## config.mk

```make
export PLATFORM = ihp-sg13g2
export DESIGN_NAME = fp_addsub_result_stage
export DESIGN_NICKNAME = d
export VERILOG_FILES = /design/src/rtl/fpu_pkg.sv /design/src/rtl/fp_operand_classify.sv /design/src/rtl/fp_addsub_result_stage.sv
export SDC_FILE = /design/constraint.sdc
export NUM_CORES = 1
export LEC_CHECK = 0
export ABC_AREA = 1
export BUFFER_PORTS_ARGS = -buffer_cell sg13g2_buf_2
export CORE_MARGIN = 18
export CORE_UTILIZATION = 53
export DETAILED_ROUTE_END_ITERATION = 6
export PLACE_DENSITY = 0.84
export SLEW_MARGIN = 20
export SYNTH_ARGS = -nofsm -noshare
export SYNTH_HDL_FRONTEND = slang
export SYNTH_SLANG_ARGS = --single-unit
```

## constraint.sdc

```tcl
create_clock -name clk -period 2.5 [get_ports clk]
set_input_delay 0.5 -clock clk [delete_from_list [all_inputs] [get_ports clk]]
set_output_delay 0.5 -clock clk [all_outputs]
set_load 0.01 [all_outputs]
```

## src/rtl/fpu_pkg.sv

```systemverilog
// Shared FPU definitions: IEEE-754 single layout, canonical constants and flag vector.
package fpu_pkg;

  localparam int unsigned FLAG_W         = 4;
  localparam int unsigned FLAG_INVALID   = 0;
  localparam int unsigned FLAG_OVERFLOW  = 1;
  localparam int unsigned FLAG_UNDERFLOW = 2;
  localparam int unsigned FLAG_ZERO      = 3;

  localparam int unsigned EXP_W = 8;
  localparam int unsigned MAN_W = 23;

  localparam logic [31:0]      QNAN    = 32'h7FC0_0000;
  localparam logic [EXP_W-1:0] EXP_MAX = 8'hFF;

  typedef logic [FLAG_W-1:0] fp_flags_t;

  typedef struct packed {
    logic             sign;
    logic [EXP_W-1:0] exp;
    logic [MAN_W-1:0] man;
  } fp32_t;

endpackage

```

## src/rtl/fp_operand_classify.sv

```systemverilog
// Classifies one single-precision operand; denormals are flushed and reported as zero.
module fp_operand_classify
  import fpu_pkg::*;
(
  input  logic [31:0] operand,
  input  logic        negate,
  output logic        is_nan,
  output logic        is_inf,
  output logic        is_zero,
  output logic        sign
);

  fp32_t v;

  assign v       = fp32_t'(operand);
  assign is_nan  = (v.exp == EXP_MAX) && (v.man != '0);
  assign is_inf  = (v.exp == EXP_MAX) && (v.man == '0);
  assign is_zero = (v.exp == '0);
  assign sign    = v.sign ^ negate;

endmodule

```

## src/rtl/fp_addsub_result_stage.sv

```systemverilog
// Registered correction stage behind an FP add/sub datapath: fixes special cases,
// detects exponent wrap, and keeps sticky flags plus a transfer counter.
module fp_addsub_result_stage
  import fpu_pkg::*;
(
  input  logic        clk,
  input  logic        rst_n,
  input  logic        in_valid,
  output logic        in_ready,
  input  logic        in_op,
  input  logic [31:0] in_a,
  input  logic [31:0] in_b,
  input  logic [31:0] in_raw,
  output logic        out_valid,
  input  logic        out_ready,
  output logic [31:0] out_result,
  output logic [3:0]  out_flags,
  output logic [3:0]  sticky_flags,
  input  logic        flags_clr,
  output logic [15:0] result_count
);

  logic a_nan, a_inf, a_zero, a_sign;
  logic b_nan, b_inf, b_zero, b_sign;

  fp_operand_classify u_class_a (
    .operand (in_a),
    .negate  (1'b0),
    .is_nan  (a_nan),
    .is_inf  (a_inf),
    .is_zero (a_zero),
    .sign    (a_sign)
  );

  fp_operand_classify u_class_b (
    .operand (in_b),
    .negate  (in_op),
    .is_nan  (b_nan),
    .is_inf  (b_inf),
    .is_zero (b_zero),
    .sign    (b_sign)
  );

  fp32_t            a, b, raw, res;
  fp_flags_t        flags;
  logic [EXP_W-1:0] max_exp;
  logic             same_sign;
  logic             accept, xfer;

  assign a         = fp32_t'(in_a);
  assign b         = fp32_t'(in_b);
  assign raw       = fp32_t'(in_raw);
  assign max_exp   = (a.exp > b.exp) ? a.exp : b.exp;
  assign same_sign = (a_sign == b_sign);

  assign in_ready = rst_n && (!out_valid || out_ready);
  assign accept   = in_valid && in_ready;
  assign xfer     = out_valid && out_ready;

  // Result correction in priority order; the zero flag is derived from whatever wins.
  always_comb begin
    res   = raw;
    flags = '0;
    if (a_nan || b_nan) begin
      res                 = fp32_t'(QNAN);
      flags[FLAG_INVALID] = 1'b1;
    end else if (a_inf && b_inf && !same_sign) begin
      res                 = fp32_t'(QNAN);
      flags[FLAG_INVALID] = 1'b1;
    end else if (a_inf) begin
      res = '{sign: a_sign, exp: EXP_MAX, man: '0};
    end else if (b_inf) begin
      res = '{sign: b_sign, exp: EXP_MAX, man: '0};
    end else if (a_zero && b_zero) begin
      res = '{sign: a_sign & b_sign, exp: '0, man: '0};
    end else if (a_zero) begin
      res = '{sign: b_sign, exp: b.exp, man: b.man};
    end else if (b_zero) begin
      res = '{sign: a_sign, exp: a.exp, man: a.man};
    end else if ((raw.exp == EXP_MAX) || (same_sign && (raw.exp < max_exp))) begin
      res                  = '{sign: same_sign ? a_sign : raw.sign, exp: EXP_MAX, man: '0};
      flags[FLAG_OVERFLOW] = 1'b1;
    end else if (((raw.exp == '0) && (raw.man != '0)) || (!same_sign && (raw.exp > max_exp))) begin
      res                   = '{sign: raw.sign, exp: '0, man: '0};
      flags[FLAG_UNDERFLOW] = 1'b1;
    end
    flags[FLAG_ZERO] = ({res.exp, res.man} == '0);
  end

  always_ff @(posedge clk) begin
    if (!rst_n) begin
      out_valid    <= 1'b0;
      out_result   <= '0;
      out_flags    <= '0;
      sticky_flags <= '0;
      result_count <= '0;
    end else begin
      if (accept) begin
        out_valid  <= 1'b1;
        out_result <= 32'(res);
        out_flags  <= flags;
      end else if (xfer) begin
        out_valid <= 1'b0;
      end
      // A clear coinciding with a transfer keeps the flags of that transfer.
      if (xfer) begin
        result_count <= result_count + 16'd1;
        sticky_flags <= flags_clr ? out_flags : (sticky_flags | out_flags);
      end else if (flags_clr) begin
        sticky_flags <= '0;
      end
    end
  end

endmodule

```

Yosys cells after proc, flatten, opt, wreduce, memory -nomap -nowiden
Index checks and enable logic that the tools add are counted.
{"block": "op_classes", "bitwise_logic": 3, "eq_ne": 4, "n_mux": 28, "add_sub_neg": 1, "reduce_logical": 30, "magnitude_cmp": 3}
{"op": "32-bit two-way mux", "n": 8}
{"op": "23-bit nonzero test", "n": 3}
{"op": "23-bit zero test", "n": 2}
{"op": "31-bit zero test", "n": 1}
{"op": "31-bit two-way mux", "n": 1}
{"op": "8-bit == test, second input constant", "n": 3}
{"op": "8-bit zero test", "n": 3}
{"op": "16-bit by 1-bit adder with 16-bit output, second input constant", "n": 1}
{"op": "8-bit > comparator", "n": 2}
{"op": "2-bit two-way mux", "n": 7}
{"op": "1-bit logical AND", "n": 13}
{"op": "4-bit two-way mux", "n": 3}
{"op": "8-bit < comparator", "n": 1}
{"op": "1-bit two-way mux", "n": 8}
{"op": "8-bit two-way mux", "n": 1}
{"op": "1-bit logical OR", "n": 4}
{"op": "4-bit bitwise OR", "n": 1}
{"op": "2-bit nonzero test", "n": 2}
{"op": "1-bit zero test", "n": 2}
{"op": "1-bit bitwise AND", "n": 1}
{"op": "1-bit == test", "n": 1}
{"op": "1-bit XOR", "n": 1}
{"block": "word_totals", "elab_cells": 74, "out_inout_bits": 58, "register_bits": 57, "input_bits": 102}

Logic depth before layout (Yosys ltp)
Gate-level depths: netlist (run 1).
{"block": "depth", "ltp_word": 15, "ltp_mapped": 33}

Modules after synthesis
Synthesis (run 1) repeated with hierarchy kept, for this count alone.
{"block": "hier_totals", "hier_cells": 683, "hier_area_um2": 8152.0}
{"mod": "fp_addsub_result_stage", "cells_per_inst": 615, "seq_area_each_um2": 2792.4, "instances": 1, "area_per_inst_um2": 7484.3}
{"mod": "fp_operand_classify", "cells_per_inst": 34, "seq_area_each_um2": 0.0, "instances": 2, "area_per_inst_um2": 333.8}

Least setup slack after synthesis (run 1)
No wires, ideal clock.
{"block": "synth_path", "path_type": "input to register", "start": "in in_a[23]", "end": "reg out_result[10]", "setup_time_ns": 0.128, "path_buffers": 2, "arrival_ns": 2.185, "stages": 28, "path_slack_ns": 0.187, "required_ns": 2.372, "cell_sequence": "inv_2 -> nand2_1 -> nand2_2 -> nand2_2 -> nand2_2 -> nand2_2 -> nand2_2 -> nand2_2 -> nand2_2 -> nand2_2 -> nand2_2 -> nand2_2 -> nand2_2 -> o21ai_1 -> nor2_2 -> nor2b_2 -> nand2_2 -> nor2_2 -> nand2_2 -> nand3_1 -> nand2_2 -> nor2b_2 -> buf_8 -> nand2_2 -> buf_8 -> o21ai_1 -> nand3_1 -> o21ai_1"}
{"block": "synth_between", "elab_chain_len": 14, "elab_cells_between_ends": 25, "classes_between": "order compare (3); eq/ne (1); mux (10); reduce/logical (11)"}
{"element": "from (decl)", "line": "fp_addsub_result_stage.sv:11", "source": "input logic [31:0] in_a,"}
{"element": "8-bit > comparator", "line": "fp_addsub_result_stage.sv:53", "source": "assign max_exp = (a.exp > b.exp) ? a.exp : b.exp;"}
{"element": "8-bit two-way mux", "line": "fp_addsub_result_stage.sv:53"}
{"element": "8-bit > comparator", "line": "fp_addsub_result_stage.sv:83", "source": "end else if (((raw.exp == '0) && (raw.man != '0)) || (!same_sign && (raw.exp > max_exp))) begin"}
{"element": "1-bit logical AND", "line": "fp_addsub_result_stage.sv:83"}
{"element": "1-bit logical OR", "line": "fp_addsub_result_stage.sv:83"}
{"element": "31-bit two-way mux", "line": "fp_addsub_result_stage.sv:83"}
{"element": "32-bit two-way mux", "line": "fp_addsub_result_stage.sv:80", "source": "end else if ((raw.exp == EXP_MAX) || (same_sign && (raw.exp < max_exp))) begin"}
{"element": "32-bit two-way mux", "line": "fp_addsub_result_stage.sv:78", "source": "end else if (b_zero) begin"}
{"element": "32-bit two-way mux", "line": "fp_addsub_result_stage.sv:76", "source": "end else if (a_zero) begin"}
{"element": "32-bit two-way mux", "line": "fp_addsub_result_stage.sv:74", "source": "end else if (a_zero && b_zero) begin"}
{"element": "32-bit two-way mux", "line": "fp_addsub_result_stage.sv:72", "source": "end else if (b_inf) begin"}
{"element": "32-bit two-way mux", "line": "fp_addsub_result_stage.sv:70", "source": "end else if (a_inf) begin"}
{"element": "32-bit two-way mux", "line": "fp_addsub_result_stage.sv:67", "source": "end else if (a_inf && b_inf && !same_sign) begin"}
{"element": "32-bit two-way mux *", "line": "fp_addsub_result_stage.sv:64", "source": "if (a_nan || b_nan) begin"}
{"element": "to (signal assigned)", "line": "fp_addsub_result_stage.sv:100", "source": "out_result <= 32'(res);"}
{"element": "to (decl)", "line": "fp_addsub_result_stage.sv:16", "source": "output logic [31:0] out_result,"}
Every way passes the cells marked *; elsewhere a longest branch is shown, timed or not.
A chain may end at the register's enable or synchronous reset.

Worst setup path in the final report (run 1)
{"block": "layout_path", "start": "in in_b[25]", "end": "reg out_flags[3]"}
{"block": "layout_between", "elab_chain_len": 15, "elab_cells_between_ends": 26, "classes_between": "order compare (3); eq/ne (1); mux (10); reduce/logical (12)"}
{"element": "from (decl)", "line": "fp_addsub_result_stage.sv:12", "source": "input logic [31:0] in_b,"}
{"element": "8-bit > comparator", "line": "fp_addsub_result_stage.sv:53"}
{"element": "8-bit two-way mux", "line": "fp_addsub_result_stage.sv:53"}
{"element": "8-bit > comparator", "line": "fp_addsub_result_stage.sv:83"}
{"element": "1-bit logical AND", "line": "fp_addsub_result_stage.sv:83"}
{"element": "1-bit logical OR", "line": "fp_addsub_result_stage.sv:83"}
{"element": "31-bit two-way mux", "line": "fp_addsub_result_stage.sv:83"}
{"element": "32-bit two-way mux", "line": "fp_addsub_result_stage.sv:80"}
{"element": "32-bit two-way mux", "line": "fp_addsub_result_stage.sv:78"}
{"element": "32-bit two-way mux", "line": "fp_addsub_result_stage.sv:76"}
{"element": "32-bit two-way mux", "line": "fp_addsub_result_stage.sv:74"}
{"element": "32-bit two-way mux", "line": "fp_addsub_result_stage.sv:72"}
{"element": "32-bit two-way mux", "line": "fp_addsub_result_stage.sv:70"}
{"element": "32-bit two-way mux", "line": "fp_addsub_result_stage.sv:67"}
{"element": "32-bit two-way mux *", "line": "fp_addsub_result_stage.sv:64"}
{"element": "31-bit zero test *", "line": "fp_addsub_result_stage.sv:87", "source": "flags[FLAG_ZERO] = ({res.exp, res.man} == '0);"}
{"element": "to (signal assigned)", "line": "fp_addsub_result_stage.sv:101", "source": "out_flags <= flags;"}
{"element": "to (decl)", "line": "fp_addsub_result_stage.sv:17", "source": "output logic [3:0] out_flags,"}
Marks and branches as above.

==> results of run 1 <==
through the flow:
stage	power [mW]	std cells	setup slack [ns]
6_report	2.60	923	0.104
5_1_grt	2.71	923	-0.0269
4_1_cts	2.54	912	0.120
3_5_place_dp	1.77	888	-0.201
3_3_place_gp	1.75	888	0.0132
2_1_floorplan	1.58	687	0.187
layout make-up:
class	count	share of cell area, %
clock buffer	17	3.76
multi-input combinational	449	38.6
tie	57	3.97
clock inverter	7	0.366
timing repair buffer	234	20.9
inverter	102	5.61
sequential	57	26.8
cells by family after synthesis:
kind of cell	Yosys count	share of synthesized area, %
flip-flops	57	36.9
AO/OA/AOI/OAI	138	16.8
other	1	0.0959
XOR/XNOR	4	0.767
buffers and inverters	124	10.7
AND/OR/NAND/NOR	307	34.7
per-layer routing:
layer	track usage, %	share of wire (%)	vias up
Metal5	0	0.36	-
Metal3	18.8	43	308
Metal1	-	-	2635
Metal2	30.1	49	2333
Metal4	0.647	7.5	10
worst register-to-register path, delay by kind of cell, from the launching register on:
family        cells  stage delay (ns)
simple gates     18             1.19
buf+inv          12             0.65
flops             1             0.20
flip-flops by register name (all words and copies together) (netlist names):
register	flops
out_valid	1
out_flags	4
result_count	16
out_result	32
sticky_flags	4
power breakdown:
part | switching (mW) | internal, mW
clock network | 0.285 | 0.489
registers | 0.0183 | 1.30
logic | 0.283 | 0.227
total | 0.586 | 2.02
synth_stat cells (3+ instances only):
cell type / number / share of area (%)
nand4_1: 12 / 1.7
buf_8: 5 / 1.6
inv_2: 7 / 0.67
nor3_1: 22 / 2.6
buf_1: 15 / 1.4
a22oi_1: 9 / 1.3
a21oi_1: 71 / 8.5
nor2_1: 45 / 4.3
inv_1: 95 / 6.8
dfrbpq_1: 57 / 37
and2_1: 5 / 0.60
nand2_1: 112 / 11
nand3_1: 41 / 4.9
nor2b_1: 7 / 0.84
o21ai_1: 56 / 6.7
nand2b_1: 15 / 1.8
nor4_1: 16 / 2.3
nor2_2: 3 / 0.43
nand2_2: 23 / 3.3
final timing paths:
path,start,to,cells past startpoint
worst min-delay path,out_result[5],out_result[5],2
worst max-delay path,in_b[25],out_flags[3],29
worst max register to register,out_valid,result_count[15],30
worst min register to register,out_result[5],out_result[5],2
repair_timing:
action                     in CTS  in global routing
hold buffers                    0                  0
setup buffers                   0                 11
setup endpoints to repair       0                 21
resized for setup               0                 35
==> out/qor.yml, run 1 <==
outcome:
  status: "finished with violations"
  failed_checks: "max-fanout violations"
critical_path:
  crit_slowest_cell: "o21ai_1"
  end_kind: "register"
  critical_path.top_delay_family: "simple AND/OR/NAND/NOR gates"
  critPathMaxFanout: 8
  max_stage_delay_ns: 0.21
  critPathKind: "input port to register"
  setup.worst_path.start_class: "input port"
  crit_top_cell: "nand2_2"
  worstPathArrival_ns: 2.60
  r2r_setup_slack_ns: 0.32
  path_buf_inv: 3
  required_ns: 2.71
placement:
  port_buffers: 159
  dp_hpwl_um: 18300
  globalplace.congestion: 0.548
  dpl-instance-area_um2: 9670
global_route:
  grt_max_degree: 17
  grt.total_usage_pct: 12.0
  grt_pass1_wl_um: 33200
  grt_pass1_vias: 5097
  overflow: 0
  antenna_found_initial: 0
route:
  first_pass_iters: 5
  dr_wl_metal3_um: 9520
  vias: 5286
  via_per_inst: 5.73
  first_iter_violations: 436
  drc_errors: 0
  ant_nets: 0
  routed_wl_um: 21900
  wl_per_cell_um: 23.8
  wl_metal4_um: 1650
  drt-metal2-wl_um: 10700
sta:
  setup_viol: 0
  min_period_over_period_pct: 95.8
  slew_headroom_pct: 85.6
  finalClockSkew_ns: 0.00184
  fmax_ghz: 0.417
  fin_setup_tns_ns: 0
  maxSlewViolCount: 0
  hold_viol_final: 0
  worst_slew_pin_slew_ns: 0.360
  period_minus_slack_ns: 2.40
  rsz0062_at_grt: "true"
  timing.hold.ws_ns: 0.285
  drv_fanout: 1
pwr:
  ir_drop_uv: 4890
  p_per_area_nw_per_um2: 250
  cellLeakagePower_nw: 290
floorplan:
  ios: 160
  core_um2: 13900
  rows: 31
  dieArea_um2: 24200
  die_y_um: 156
  die_x_um: 156
  start_util_pct: 54.3
  num_tap_cells: 0
clocking:
  cts_made_buffers: 17
  clk_pin_slew_ns: 0.03
  clk_latency_ns: 0.32
  cts.sinks: 57
  htree_levels: 4
  cts_tree: "done"
  root_buffer: "buf_4"
  clk_path_buf_depth: 2
layout:
  final_cell_area_um2: 10400
  post_route_cells_drive_above_1_share_pct: 25.9
  finalNetCount: 1020
  final_cell_mix: "buf_2, inv_1, nand2_1"
  diodes: 0
  final_common_cell: "buf_2"
  multiInputGateArea_um2: 4020
  num-fill-cells: 652
  synthToLayoutAreaGrowth_pct: 37.7
  fin_util_pct: 74.7
  regArea_um2: 2790
logic_synthesis:
  ys_ff_latch: 57
  ys.flop_type: "dfrbpq_1"
  yosysSeqAreaShare_pct: 36.9
  ys_types: 29
  yosys_warnings: 1
  syn_area_um2: 7570
  syn_inst: 631
  avgSynthCellArea_um2: 12.0
job:
  cap_violations: 0
min_path:
  hp-class: "register to register"
(Power assumes the default switching activity.)
==> run 2: changes to the inputs <==
--- a/config.mk
+++ b/config.mk
@@ -7,8 +7,11 @@
 export LEC_CHECK = 0
 export ABC_AREA = 1
 export BUFFER_PORTS_ARGS = -buffer_cell sg13g2_buf_2
+export CORE_ASPECT_RATIO = 0.5
 export CORE_MARGIN = 18
 export CORE_UTILIZATION = 53
+export CTS_BUF_LIST = sg13g2_buf_16
+export CTS_CLUSTER_SIZE = 8
 export DETAILED_ROUTE_END_ITERATION = 6
 export PLACE_DENSITY = 0.84
 export SLEW_MARGIN = 20
==> out/qor.yml, run 2 (synthesis results as in run 1) <==
layout:
  instances_no_fill: 936
  final_cell_area_um2: 10900
  fin_util_pct: 77.6
  final_cell_mix: "buf_2, nand2_1, inv_1"
  finalNetCount: 1033
  largest_reg_flops: 32
  top_register: "out_result"
  reg_top3: "out_result x32, result_count x16"
  diodes: 0
  post_route_cells_drive_above_1_share_pct: 25.4
  synthToLayoutAreaGrowth_pct: 43.6
  final_common_cell: "buf_2"
job:
  cap_violations: 0
sta:
  postLayoutSetupSlackWorst_ns: -0.0810
  setup_viol: 1
  min_period_over_period_pct: 103
  maxSlewViolCount: 0
  worst_slew_pin_slew_ns: 0.289
  fmax_ghz: 0.387
  fin_setup_tns_ns: -0.0810
  finalClockSkew_ns: 0.00795
  period_minus_slack_ns: 2.58
  hold_viol_final: 0
  drv_fanout: 1
  rsz0062_at_grt: "true"
  timing.hold.ws_ns: 0.286
  slew_headroom_pct: 88.5
clocking:
  htree_levels: 4
  cts_tree: "done"
  cts_made_buffers: 17
  clk_latency_ns: 0.21
  clk_pin_slew_ns: 0.02
  cts.sinks: 57
  root_buffer: "buf_16"
  clk_path_buf_depth: 2
  cts_hold_buf: 0
critical_path:
  critPathKind: "input port to register"
  crit_top_cell: "nand2_2"
  worstPathArrival_ns: 2.66
  path_buf_inv: 3
  r2r-start: "out_valid"
  max_stage_delay_ns: 0.20
  r2r_cells: 30
  required_ns: 2.58
  crit_slowest_cell: "o21ai_1"
  critical_path.top_delay_family: "simple AND/OR/NAND/NOR gates"
  end_kind: "register"
  r2r-end: "result_count[15]"
  critPathMaxFanout: 8
  r2r_setup_slack_ns: 0.22
  setup.worst_path.start_class: "input port"
placement:
  dp_hpwl_um: 17900
  port_buffers: 159
  globalplace.congestion: 0.550
  dpl-instance-area_um2: 9770
  post-place-ws_ns: -0.153
  placed_cells: 902
pwr:
  cellLeakagePower_nw: 272
  p_per_area_nw_per_um2: 291
  clkPwrFrac_pct: 42.6
  swShare_pct: 20.7
  ir_drop_uv: 15300
  power.share.sequential_pct: 41.7
  p_sw_mw: 0.653
  power_frac_comb_pct: 15.7
  internal_power_mw: 2.51
  p_total_mw: 3.16
global_route:
  grt_max_degree: 17
  overflow: 0
  antenna_found_initial: 0
  grt_pass1_vias: 5047
  grt.total_usage_pct: 11.8
  grt_pass1_wl_um: 33200
floorplan:
  start_util_pct: 54.0
  num_tap_cells: 0
  ios: 160
  dieArea_um2: 24700
  core_um2: 14000
  die_x_um: 205
  die_y_um: 121
  rows: 22
route:
  vias: 5298
  ant_nets: 0
  first_pass_iters: 5
  wl_per_cell_um: 23.5
  via_per_inst: 5.66
  drc_errors: 0
  first_iter_violations: 406
  routed_wl_um: 22000
outcome:
  status: "finished with violations"
  failed_checks: "max-fanout violations, negative setup slack"
min_path:
  hp-start: "out_result[23]"
  holdPathStages: 2
  hp-class: "register to register"
  whs_endpoint: "out_result[23]"
==> run 2: cell types whose count changed in the layout (fill, tap and decap cells not counted), moves of 2 or more <==
cell,change
nand2_2,-2
nor2_2,+3
nand2_1,+2
and2_2,+2
buf_8,-18
buf_16,+17
buf_1,+16
buf_2,-2
nor2_1,-3
and2_1,-2
==> run 2: worst max path at each step <==
stage | to | cells past startpoint | start | slack [ns]
final | out_result[15] | 28 | in_b[23] | -0.08
after global routing | out_result[15] | 27 | in_b[23] | -0.17
after CTS | result_count[15] | 31 | out_ready | 0.03
after detailed placement | out_flags[3] | 29 | in_b[24] | -0.15
after global placement | out_flags[3] | 30 | in_a[23] | -0.03
after floorplan | out_result[10] | 28 | in_a[23] | 0.19
==> run 2: worst reg2reg max path: cells and delay by family, from the launching register on <==
family | cells | stage delay, ns
simple gates | 18 | 1.23
buf+inv | 12 | 0.71
flops | 1 | 0.21
==> run 2: area by class of cell <==
type	instances	area, um2
clock buffer	17	771
inverter	102	588
sequential	57	2790
multi-input combinational	449	4030
tie	57	414
fill	670	3140
timing repair buffer	247	2240
clock inverter	7	38.1
==> run 2: repair_timing <==
action	in CTS	in global routing
setup buffers	0	12
resized for setup	0	36
endpoints found under the setup margin	0	34
==> run 2: metal layers <==
metal / share of wire [%] / GRT usage, % / wire length [um]
Metal5: 0.13 / 0 / 29
Metal4: 6.6 / 0.246 / 1460
Metal3: 41 / 17.2 / 8920
Metal2: 53 / 31.9 / 11600
==> run 2: power by group through the flow <==
stage	clock network (mW)	registers, mW	logic, mW
after floorplan	0	1.34	0.240
after global routing	1.40	1.32	0.545
final	1.35	1.32	0.497
after detailed placement	0	1.33	0.436
after global placement	0	1.33	0.427
after CTS	1.36	1.32	0.440
==> run 3: changes to the inputs <==
--- a/config.mk
+++ b/config.mk
@@ -13,7 +13,7 @@
 export CTS_BUF_LIST = sg13g2_buf_16
 export CTS_CLUSTER_SIZE = 8
 export DETAILED_ROUTE_END_ITERATION = 6
-export PLACE_DENSITY = 0.84
+export PLACE_DENSITY_LB_ADDON = 0.12
 export SLEW_MARGIN = 20
 export SYNTH_ARGS = -nofsm -noshare
 export SYNTH_HDL_FRONTEND = slang
==> out/qor.yml, run 3 (synthesis results as in run 1) <==
floorplan:
  rows: 22
  num_tap_cells: 0
  die_y_um: 121
  die_x_um: 205
  ios: 160
  dieArea_um2: 24700
  core_um2: 14000
  start_util_pct: 54.0
clocking:
  cts_made_buffers: 17
  cts_tree: "done"
  cts.sinks: 57
  root_buffer: "buf_16"
  clk_path_buf_depth: 2
  htree_levels: 4
  clk_latency_ns: 0.21
  cts_hold_buf: 0
  clk_pin_slew_ns: 0.02
layout:
  diodes: 0
  post_route_cells_drive_above_1_share_pct: 25.9
  final_common_cell: "buf_2"
  top_register: "out_result"
  finalNetCount: 1024
  final_cell_mix: "buf_2, nand2_1, inv_1"
  largest_reg_flops: 32
  reg_top3: "out_result x32, result_count x16"
  fin_util_pct: 76.9
  synthToLayoutAreaGrowth_pct: 42.4
outcome:
  status: "finished with violations"
  failed_checks: "max-fanout violations"
route:
  via_per_inst: 5.55
  wl_per_cell_um: 23.2
  ant_nets: 0
  first_pass_iters: 4
  vias: 5141
  drc_errors: 0
  routed_wl_um: 21500
  first_iter_violations: 379
sta:
  min_period_over_period_pct: 99.9
  fin_setup_tns_ns: 0
  period_minus_slack_ns: 2.50
  slew_headroom_pct: 87.2
  drv_fanout: 1
  maxSlewViolCount: 0
  hold_viol_final: 0
  finalClockSkew_ns: 0.00875
  rsz0062_at_grt: "true"
  setup_viol: 0
  fmax_ghz: 0.400
  worst_slew_pin_slew_ns: 0.322
critical_path:
  setup.worst_path.start_class: "input port"
  critPathMaxFanout: 7
  crit_slowest_cell: "o21ai_1"
  worstPathArrival_ns: 2.57
  end_kind: "register"
  max_stage_delay_ns: 0.17
  critPathKind: "input port to register"
  required_ns: 2.58
  crit_top_cell: "nand2_2"
pwr:
  ir_drop_uv: 4310
  internal_power_mw: 2.49
  power.share.sequential_pct: 42.1
  p_per_area_nw_per_um2: 291
  power_frac_comb_pct: 15.3
  cellLeakagePower_nw: 276
  clkPwrFrac_pct: 42.7
  p_total_mw: 3.14
  p_sw_mw: 0.645
  swShare_pct: 20.5
global_route:
  grt_use_metal4_pct: 0.397
  top_usage_layer: "Metal2"
  antenna_found_initial: 0
  grt_pass1_vias: 4923
  grt_use_metal2_pct: 30.5
  grt_max_degree: 17
  grt_pass1_wl_um: 31800
  overflow: 0
  grt.total_usage_pct: 11.5
  grt_use_metal3_pct: 17.0
placement:
  dp_hpwl_um: 17700
  port_buffers: 159
  globalplace.congestion: 0.544
min_path:
  hp-class: "register to register"
job:
  cap_violations: 0
==> run 3: cell count changes in the layout (fill, tap and decap cells not counted), moves of 4 or more <==
cell / before / now
a21oi_1: 70 / 66
a21oi_2: 1 / 5
nor2_1: 38 / 44
nor2_2: 10 / 4
buf_1: 82 / 72
==> run 3: final timing paths <==
check | depth (start not counted) | end | slack [ns] | start
max | 29 | out_result[19] | 0.002 | in_b[24]
min | 2 | out_result[12] | 0.29 | out_result[12]
max reg2reg | 30 | result_count[15] | 0.31 | out_valid
min reg2reg | 2 | out_result[12] | 0.29 | out_result[12]
==> run 3: metrics by stage <==
stage | hold WS (ns) | area, um2 | worst slack, ns | cells
finish | 0.290 | 10800 | 0.00227 | 927
global route | 0.303 | 10800 | -0.145 | 927
global placement | 0.278 | 9690 | -0.00470 | 893
floorplan | 0.293 | 7980 | 0.187 | 687
detailed placement | 0.283 | 9690 | -0.0679 | 893
CTS | 0.293 | 10500 | 0.125 | 917
==> run 3: layout make-up <==
class	count	area, um2
multi-input cells	449	4030
fillers	664	3230
flip-flops and latches	57	2790
repair buffers	238	2150
clock buffers	17	771
inverters	102	586
tie cells	57	414
clock inverters	7	38.1
==> run 3: layer usage <==
metal / wire length, um / part of all wire (%)
Metal5: 32 / 0.15
Metal2: 11400 / 53
Metal4: 1390 / 6.5
Metal3: 8660 / 40
==> run 3: timing repair <==
item / in CTS / in global routing
setup endpoints to repair: 0 / 13
resized for setup: 0 / 34
setup buffers: 0 / 10
==> run 3: power by group through the flow <==
stage               clock network (mW)  logic (mW)  registers, mW
floorplan                            0       0.240           1.34
global placement                     0       0.426           1.33
detailed placement                   0       0.432           1.33
CTS                               1.36       0.436           1.32
global route                      1.40       0.527           1.32
finish                            1.34       0.479           1.32
==> run 3: critical path, delay by kind of cell <==
| kind | cells | cell delay [ns] |
|---|---|---|
| simple gates | 21 | 1.30 |
| compound gates | 4 | 0.40 |
| buf+inv | 4 | 0.36 |
